==> config.mk <==
export PLATFORM = asap7
export DESIGN_NAME = cmd_sequencer
export DESIGN_NICKNAME = d
export VERILOG_FILES = /design/src/rtl/cmd_seq_pkg.sv /design/src/rtl/cmd_fifo.sv /design/src/rtl/cmd_sequencer.sv
export SDC_FILE = /design/constraint.sdc
export NUM_CORES = 1
export LEC_CHECK = 0
export BUFFER_PORTS_ARGS = -buffer_cell BUFx3_ASAP7_75t_R
export CORE_MARGIN = 1.2
export CORE_UTILIZATION = 25
export CORNER = WC
export DETAILED_ROUTE_END_ITERATION = 8
export GPL_TIMING_DRIVEN = 0
export HOLD_SLACK_MARGIN = 15.0
export PLACE_DENSITY_LB_ADDON = 0.15
export SLEW_MARGIN = 10
export SYNTH_ARGS = -nofsm -noshare
export SYNTH_HDL_FRONTEND = slang
export SYNTH_SLANG_ARGS = --single-unit
==> constraint.sdc <==
# times in ps, capacitances in fF
create_clock -name clk -period 608 [get_ports clk]
set_input_delay 60.8 -clock clk [delete_from_list [all_inputs] [get_ports clk]]
set_output_delay 60.8 -clock clk [all_outputs]
set_load 1 [all_outputs]
==> src/rtl/cmd_seq_pkg.sv <==
// Shared definitions for the command sequencer.
// Holds the command frame width, the fn encodings, the command layout
// and the issue FSM state type.
package cmd_seq_pkg;

    // Serial command frame width: data[3:0] followed by fn[1:0]
    localparam int CMD_W = 6;

    // fn encodings seen by the user module
    localparam logic [1:0] FN_NOP  = 2'b00;
    localparam logic [1:0] FN_LOAD = 2'b01;
    localparam logic [1:0] FN_OP2  = 2'b10;
    localparam logic [1:0] FN_OP3  = 2'b11;

    // Frame layout as it arrives MSB first
    typedef struct packed {
        logic [3:0] data;
        logic [1:0] fn;
    } cmd_t;

    // Issue FSM states
    typedef enum logic [1:0] {
        IDLE  = 2'd0,
        ISSUE = 2'd1,
        GAP   = 2'd2
    } seq_state_e;

endpackage

==> src/rtl/cmd_fifo.sv <==
// Synchronous FIFO for buffered command frames.
// Ports: clk, rst_n (async active-low), push/din write side, pop/dout read
// side (dout shows the head entry combinationally), full/empty status.
// A push while full is accepted only when a pop happens on the same edge.
module cmd_fifo #(
    parameter int DEPTH = 4,
    parameter int WIDTH = 6
) (
    input  logic             clk,
    input  logic             rst_n,
    input  logic             push,
    input  logic [WIDTH-1:0] din,
    input  logic             pop,
    output logic [WIDTH-1:0] dout,
    output logic             full,
    output logic             empty
);

    localparam int PTR_W = (DEPTH > 1) ? $clog2(DEPTH) : 1;
    localparam int CNT_W = $clog2(DEPTH + 1);

    logic [WIDTH-1:0] mem_q [DEPTH];
    logic [PTR_W-1:0] wr_ptr_q, wr_ptr_d;
    logic [PTR_W-1:0] rd_ptr_q, rd_ptr_d;
    logic [CNT_W-1:0] count_q, count_d;
    logic             wr_en_s;
    logic             rd_en_s;

    assign full    = (count_q == CNT_W'(DEPTH));
    assign empty   = (count_q == {CNT_W{1'b0}});
    assign dout    = mem_q[rd_ptr_q];
    assign rd_en_s = pop & ~empty;
    // When full, the slot being written is the one being read this edge
    assign wr_en_s = push & (~full | rd_en_s);

    // Next pointer and occupancy; power-of-two depth lets pointers wrap naturally
    always_comb begin
        wr_ptr_d = wr_en_s ? (wr_ptr_q + {{(PTR_W-1){1'b0}}, 1'b1}) : wr_ptr_q;
        rd_ptr_d = rd_en_s ? (rd_ptr_q + {{(PTR_W-1){1'b0}}, 1'b1}) : rd_ptr_q;
        case ({wr_en_s, rd_en_s})
            2'b10:   count_d = count_q + {{(CNT_W-1){1'b0}}, 1'b1};
            2'b01:   count_d = count_q - {{(CNT_W-1){1'b0}}, 1'b1};
            default: count_d = count_q;
        endcase
    end

    // Storage, pointers and count
    always_ff @(posedge clk or negedge rst_n) begin
        if (!rst_n) begin
            wr_ptr_q <= {PTR_W{1'b0}};
            rd_ptr_q <= {PTR_W{1'b0}};
            count_q  <= {CNT_W{1'b0}};
            for (int i = 0; i < DEPTH; i++) begin
                mem_q[i] <= {WIDTH{1'b0}};
            end
        end else begin
            wr_ptr_q <= wr_ptr_d;
            rd_ptr_q <= rd_ptr_d;
            count_q  <= count_d;
            if (wr_en_s) begin
                mem_q[wr_ptr_q] <= din;
            end
        end
    end

endmodule

==> src/rtl/cmd_sequencer.sv <==
// Serial command feeder for the 4-bit user module.
// Deserialises 6-bit frames (data[3:0] then fn[1:0], MSB first) from
// ser_dat while ser_en is high, buffers them, and replays each as
// data_out/fn_out held HOLD_CYCLES clocks followed by GAP_CYCLES of fn=00.
// Ports: clk, rst_n (async active-low), ser_en/ser_dat serial input,
// hold (blocks starting a new issue), clr_ovf (clears overflow),
// fn_out/data_out (registered), busy, fifo_full, overflow (sticky drop flag).
module cmd_sequencer #(
    parameter int HOLD_CYCLES = 2,
    parameter int GAP_CYCLES  = 1,
    parameter int FIFO_DEPTH  = 4
) (
    input  logic       clk,
    input  logic       rst_n,
    input  logic       ser_en,
    input  logic       ser_dat,
    input  logic       hold,
    input  logic       clr_ovf,
    output logic [1:0] fn_out,
    output logic [3:0] data_out,
    output logic       busy,
    output logic       fifo_full,
    output logic       overflow
);

    import cmd_seq_pkg::*;

    localparam int CNT_MAX = (HOLD_CYCLES > GAP_CYCLES) ? HOLD_CYCLES : GAP_CYCLES;
    localparam int CNT_W   = (CNT_MAX > 1) ? $clog2(CNT_MAX) : 1;
    localparam logic [CNT_W-1:0] HOLD_LOAD = CNT_W'(HOLD_CYCLES - 1);
    localparam logic [CNT_W-1:0] GAP_LOAD  = CNT_W'((GAP_CYCLES > 0) ? (GAP_CYCLES - 1) : 0);
    localparam logic [2:0]       LAST_BIT  = 3'd5;

    // Deserialiser: only five bits are stored, the sixth is taken straight from ser_dat
    logic [2:0]       bit_cnt_q, bit_cnt_d;
    logic [4:0]       shift_q, shift_d;
    logic             frame_push_s;
    logic [CMD_W-1:0] frame_s;

    logic             ovf_q, ovf_d;
    logic             drop_s;

    logic             fifo_full_s;
    logic             fifo_empty_s;
    logic [CMD_W-1:0] fifo_dout_s;
    cmd_t             head_s;
    logic             pop_s;

    seq_state_e       state_q, state_d;
    logic [CNT_W-1:0] cnt_q, cnt_d;
    logic [1:0]       fn_q, fn_d;
    logic [3:0]       data_q, data_d;

    assign frame_s = {shift_q, ser_dat};
    assign head_s  = fifo_dout_s;

    // Shift in serial bits; an early ser_en drop discards the partial frame
    always_comb begin
        shift_d      = shift_q;
        bit_cnt_d    = bit_cnt_q;
        frame_push_s = 1'b0;
        if (ser_en) begin
            shift_d = {shift_q[3:0], ser_dat};
            if (bit_cnt_q == LAST_BIT) begin
                bit_cnt_d    = 3'd0;
                frame_push_s = 1'b1;
            end else begin
                bit_cnt_d    = bit_cnt_q + 3'd1;
                frame_push_s = 1'b0;
            end
        end else begin
            bit_cnt_d    = 3'd0;
            frame_push_s = 1'b0;
        end
    end

    // Sticky overflow; a drop on the same edge as clr_ovf keeps the flag set
    always_comb begin
        drop_s = frame_push_s & fifo_full_s & ~pop_s;
        if (drop_s) begin
            ovf_d = 1'b1;
        end else if (clr_ovf) begin
            ovf_d = 1'b0;
        end else begin
            ovf_d = ovf_q;
        end
    end

    cmd_fifo #(
        .DEPTH (FIFO_DEPTH),
        .WIDTH (CMD_W)
    ) u_fifo (
        .clk   (clk),
        .rst_n (rst_n),
        .push  (frame_push_s),
        .din   (frame_s),
        .pop   (pop_s),
        .dout  (fifo_dout_s),
        .full  (fifo_full_s),
        .empty (fifo_empty_s)
    );

    // Issue FSM next state and next registered outputs
    always_comb begin
        state_d = state_q;
        cnt_d   = cnt_q;
        fn_d    = fn_q;
        data_d  = data_q;
        pop_s   = 1'b0;
        case (state_q)
            IDLE: begin
                fn_d = FN_NOP;
                if (!fifo_empty_s && !hold) begin
                    pop_s   = 1'b1;
                    data_d  = head_s.data;
                    fn_d    = head_s.fn;
                    cnt_d   = HOLD_LOAD;
                    state_d = ISSUE;
                end else begin
                    pop_s   = 1'b0;
                    state_d = IDLE;
                end
            end
            ISSUE: begin
                if (cnt_q == {CNT_W{1'b0}}) begin
                    fn_d = FN_NOP;
                    if (GAP_CYCLES > 0) begin
                        cnt_d   = GAP_LOAD;
                        state_d = GAP;
                    end else begin
                        state_d = IDLE;
                    end
                end else begin
                    cnt_d = cnt_q - {{(CNT_W-1){1'b0}}, 1'b1};
                end
            end
            GAP: begin
                fn_d = FN_NOP;
                if (cnt_q == {CNT_W{1'b0}}) begin
                    state_d = IDLE;
                end else begin
                    cnt_d = cnt_q - {{(CNT_W-1){1'b0}}, 1'b1};
                end
            end
            default: begin
                fn_d    = FN_NOP;
                state_d = IDLE;
            end
        endcase
    end

    // Deserialiser and overflow state
    always_ff @(posedge clk or negedge rst_n) begin
        if (!rst_n) begin
            bit_cnt_q <= 3'd0;
            shift_q   <= 5'd0;
            ovf_q     <= 1'b0;
        end else begin
            bit_cnt_q <= bit_cnt_d;
            shift_q   <= shift_d;
            ovf_q     <= ovf_d;
        end
    end

    // Issue FSM with its registered outputs
    always_ff @(posedge clk or negedge rst_n) begin
        if (!rst_n) begin
            state_q <= IDLE;
            cnt_q   <= {CNT_W{1'b0}};
            fn_q    <= FN_NOP;
            data_q  <= 4'd0;
        end else begin
            state_q <= state_d;
            cnt_q   <= cnt_d;
            fn_q    <= fn_d;
            data_q  <= data_d;
        end
    end

    assign fn_out    = fn_q;
    assign data_out  = data_q;
    assign overflow  = ovf_q;
    assign fifo_full = fifo_full_s;
    assign busy      = (state_q != IDLE) | ~fifo_empty_s;

endmodule
**Yosys cells after proc, flatten, opt, wreduce, memory -nomap -nowiden**

Cells that the tools add are included.

- Flip-flop bits (word level): 49
- Input port bits: 6
- Output and inout bits: 9
- Logic and storage cells: 81

- Add/sub/neg operators: 6
- Magnitude comparators: 3
- Equal/unequal tests: 9
- Mux-type cells: 24
- Bitwise logic cells: 11
- Reduce and logical (&&, ||, !) cells: 14

Operators with widths:

| kind | number |
|---|---|
| bitwise mux 24 bit | 1 |
| two-way mux 6 bit | 3 |
| binary-select mux 6 bit (select 2 bit) | 1 |
| demux 6 bit (select 2 bit) | 1 |
| two-way mux 1 bit | 9 |
| nonzero test 2 bit | 4 |
| adder 3 x 1 -> 3 bit, second input constant | 2 |
| == test 3 bit, second input constant | 2 |
| >= comparator 3 bit, second input constant | 2 |
| two-way mux 2 bit | 3 |
| two-way mux 3 bit | 2 |
| != test 2 bit, second input constant | 3 |
| NOT 2 -> 3 bit | 2 |
| one-hot mux 2 bit (3 select lines) | 1 |
| one-hot mux 3 bit (2 select lines) | 1 |
| AND reduction 2 bit | 3 |
| adder 2 x 1 -> 2 bit, second input constant | 2 |
| bitwise AND 1 bit | 4 |
| == test 2 x 1 -> 1 bit, second input constant | 2 |
| == test 2 bit, second input constant | 2 |
| one-hot mux 2 bit (2 select lines) | 1 |
| zero test 3 bit | 1 |
| < comparator 3 x 1 -> 1 bit, second input constant | 1 |
| NOT 1 bit | 3 |
| other kinds (8) | 11 |

**Logic depth before layout (Yosys ltp)**

- Word-level depth: 10
- Mapped depth: 7
- Depth with buffers taken out: 5

**By module**

From an unflattened synthesis, not the netlist that was laid out.

- Cells, all modules: 259
- Area, all modules: 37.062 sq um

By module, submodules not included:

| module | instances | cells each | area each (sq um) | seq. area each (sq um) |
|---|---|---|---|---|
| cmd_fifo | 1 | 178 | 25.150 | 11.751 |
| cmd_sequencer | 1 | 81 | 11.912 | 6.823 |

**Worst setup path after synthesis**

Ideal clock, no wire load.

- Kind: register to register
- Start: reg u_fifo.count_q[1]
- End: reg u_fifo.mem_q[2] (netlist bit)
- Library setup time: 34.2 ps
- Arrival: 397.1 ps
- Data required time: 573.8 ps
- Path slack: 176.8 ps
- Cell stages (with the launch flop): 7
- Path buffers: 1
- Clock period less this slack: 431.2 ps
- Cell sequence: DFFASRHQNx1 -> AND2x4 -> OA211x2 -> OR4x2 -> BUFx6f -> NAND2x1 -> OA21x2

- Longest elaborated chain between the ends: 8
- Elaborated cells on any way between the ends: 11
- Classes of those cells: eq/ne: 1; mux: 2; bitwise: 5; reduce/logical: 3

RTL lines:

| item | RTL line | source |
|---|---|---|
| start: declaration | cmd_fifo.sv:25 | `logic [CNT_W-1:0] count_q, count_d;` |
| start signal: assignment | cmd_fifo.sv:52 | `count_q <= {CNT_W{1'b0}};` |
| start signal: assignment | cmd_fifo.sv:59 | `count_q <= count_d;` |
| zero test 3 bit | cmd_fifo.sv:30 | `assign empty = (count_q == {CNT_W{1'b0}});` |
| zero test 1 bit | cmd_sequencer.sv:113 | `if (!fifo_empty_s && !hold) begin` |
| logical AND 1 bit | cmd_sequencer.sv:113 |  |
| two-way mux 1 bit | cmd_sequencer.sv:113 |  |
| two-way mux 1 bit | cmd_sequencer.sv:110 | `case (state_q)` |
| bitwise AND 1 bit | cmd_fifo.sv:32 | `assign rd_en_s = pop & ~empty;` |
| OR 1 bit * | cmd_fifo.sv:34 | `assign wr_en_s = push & (~full \| rd_en_s);` |
| bitwise AND 1 bit * | cmd_fifo.sv:34 |  |
| end signal: indexed assignment | cmd_fifo.sv:54 | `mem_q[i] <= {WIDTH{1'b0}};` |
| end signal: indexed assignment | cmd_fifo.sv:61 | `mem_q[wr_ptr_q] <= din;` |
| end: declaration | cmd_fifo.sv:22 | `logic [WIDTH-1:0] mem_q [DEPTH];` |

Every way passes the cells marked *; elsewhere a longest branch is shown, timed or not.
A chain may end at the register's enable or synchronous reset.

**Final worst setup path**

- Start: reg u_fifo.count_q[1]
- End: reg u_fifo.mem_q[4] (netlist bit)

The elaborated chain is that of the path after synthesis.

==> run metrics <==
Cell Rows=43; Multi-input gate area=14.35 um^2; # DRC=0; largest net degree at the start of global routing=50; Skew-Pair Late Insertion Delay=85 ps; CP Launch Type=flop; drt wl/cell=1.648 um; Yosys top cell area share=0.5183; synth warn=1; M4 routed WL=24 um; class of the worst hold path=primary input to asynchronous set/reset pin; post-route minimum period=462.3 ps; status=complete, no violations; dominant cells by area after synthesis=DFFASRHQNx1 52%, NAND2x1 10%, OA21x2 9.4%; Placed Area=41.67 um^2; clk_skew=5.809 ps; Slew HR=0.2565; Worst-path clk slew=38 ps; Die Height=14.37 um; Post-synth top cells=49 x DFFASRHQNx1, 41 x NAND2x1, 34 x INVx1, 33 x OA21x2, 11 x OA211x2; Hold Vio Cnt, Final=0; total grt overflow=0; Max Slew Vio Count=0; fraction of layout cells with a size suffix above 1=0.3217; vias in the first global route=2008; setup violators final=0; synthesized area=35.84 um^2; initial DRC count=28; PortBufs=14; Sequential cell area=18.57 um^2; Setup Buffers After CTS=0; die area=206.6 um^2; setup_tns=0 ps; Worst setup EP type=flop; M2 Routed Length=314 um; Vias/cell=5.713; area leader, netlist=DFFASRHQNx1; clock root buffer=BUFx4; Crit Path Category=flop to flop; main combinational cell family by area after synthesis=simple AND/OR/NAND/NOR gates; crit path max fanout=10; die extent in x=14.37 um; final wirelength=659 um; power density cells=5446 nW/um^2; routed vias=2285; adder-cell share of the synthesized area=0; number of H-tree levels=2; fin crit share=0.7603; dominant synthesized flop cell=DFFASRHQNx1; starting density of the core=0.2598; Seq/Total Area, Yosys=0.5183; Critical Path RT=664 ps; routability cong.=0.5094; Final #Nets=320; Unique masters post-synth=23; CP arrival=518 ps; synthesis-to-layout area growth=19.20%; Compound-Gate Fraction of Synth Area=0.1753; Num CTS Buffers=5; # IOs=15; xor-xnor portion of the synthesized cell area=0.02238; WL M3=308 um; Post-synth ARST share=1.000; HPWL Detailed=446.9 um; CTS max path bufs=2; # diodes=0; worst vdd ir=0.001240 V; Post-DRT Antenna Nets=0; max_cap viols=0; DR pass1 iterations=3; CTS tree=built; Slew @ Worst Pin=237.9 ps; CTS Sinks=49; final instance area=42.72 um^2; simple logic cell fraction of the synthesized area=0.2026; Mapped Avg Cell Area=0.1487 um^2; fillcell total=679; RSZ-0062 raised after global routing=no; Leak=375.7 nW; Worst Reg2Reg Path Length in Cells=6; first-pass GRT wire length=1037 um; Max Clk Rate=2163 MHz; core area=137.9 um^2; Yosys reg bits=49; most frequent cell after synthesis=DFFASRHQNx1; Mapped Cells=241; Tot GR Track Use=0.03982
[flip-flops by register name, indices dropped and copies added, names as in the netlist]
name / count
u_fifo.wr_ptr_q: 2
overflow: 1
u_fifo.rd_ptr_q: 2
u_fifo.count_q: 3
u_fifo.mem_q: 24
data_out: 4
bit_cnt_q: 3
state_q: 2
shift_q: 5
fn_out: 2
cnt_q: 1
[through the flow]
step | setup WS (ps) | std cells | util | power [W] | hold WS, ps
floorplan | 176.8 | 289 | - | 0.0001753 | 32.55
global placement | 153.6 | 389 | 0.3021 | 0.0001954 | 73.46
detailed placement | 152.7 | 389 | 0.3021 | 0.0001958 | 73.68
CTS | 145.0 | 400 | 0.3097 | 0.0002363 | 16.92
global route | 137.3 | 400 | 0.3097 | 0.0002440 | 19.74
finish | 145.7 | 400 | 0.3097 | 0.0002326 | 15.20
[per-layer routing]
layer  global-route usage  vias up  share of wire
M1                      -      876              -
M2                 0.1004     1339           0.48
M3                0.07174       56           0.47
M4                0.01251       14          0.036
M5                0.01068        0          0.020
M6                      0        0              0
M7                      0        -              0
[path summary, 6_finish.rpt]
| path | start | endpoint | slack (ps) |
|---|---|---|---|
| max in group asynchronous | rst_n | cnt_q$_DFFE_PN0P_ | 537 |
| setup / recovery | u_fifo.count_q[1]$_DFFE_PN0P_ | u_fifo.mem_q[4]$_DFFE_PN0P_ | 146 |
| hold reg to reg | overflow$_DFFE_PN0P_ | overflow$_DFFE_PN0P_ | 82 |
| hold / removal | rst_n | shift_q[1]$_DFFE_PN0P_ | 15 |
| min in group clk | clr_ovf | overflow$_DFFE_PN0P_ | 24 |
| setup reg to reg | u_fifo.count_q[1]$_DFFE_PN0P_ | u_fifo.mem_q[4]$_DFFE_PN0P_ | 146 |
[worst max-delay path, stage by stage (launching register included)]
cell	delay, ps
DFFASRHQNx1	130
AND2x4	48
OA211x2	67
OR4x2	91
BUFx6f	43
NAND2x1	18
OA21x2	34
[layout make-up]
cell class	count	share of cell area
plain buffers	13	0.03242
clock buffers	7	0.01775
flip-flops and latches	49	0.4348
tie cells	49	0.05017
well taps	86	0.05870
repair buffers	18	0.03549
inverters	34	0.03481
multi-input cells	144	0.3358
[logic make-up (layout without fill, tap and decap cells)]
family | Yosys count | after routing
and+or+nand+nor | 79 | 79
AOI/OAI and AO/OA | 60 | 60
other | 1 | 49
DFF | 49 | 49
xor gates and xnor gates | 5 | 5
buffers and inverters | 47 | 72
[timing repair]
| action | 4_1_cts | 5_1_grt |
|---|---|---|
| hold endpoints to repair | 7 | 0 |
| gates resized for setup | 0 | 0 |
| hold buffers | 4 | 0 |
[layout by cell type (no fill, tap or decap), drive strengths merged]
cell       instances
AO32               2
INV               34
OA21              33
AO21               9
OR3                8
AND2               8
OA211             11
XNOR2              5
OR4                5
AND3               8
DFFASRHQN         49
OAI22              1
AND4               1
TIEHI             49
NOR3               2
BUF               38
OR2                2
OAI21              4
NOR2               4
NAND2             41
[report_power, final]
| group | switching [W] | internal (W) |
|---|---|---|
| sequential | 0.00000993 | 0.0000839 |
| clock | 0.0000225 | 0.0000173 |
| combinational | 0.0000451 | 0.0000535 |
(Power assumes the default switching activity.)
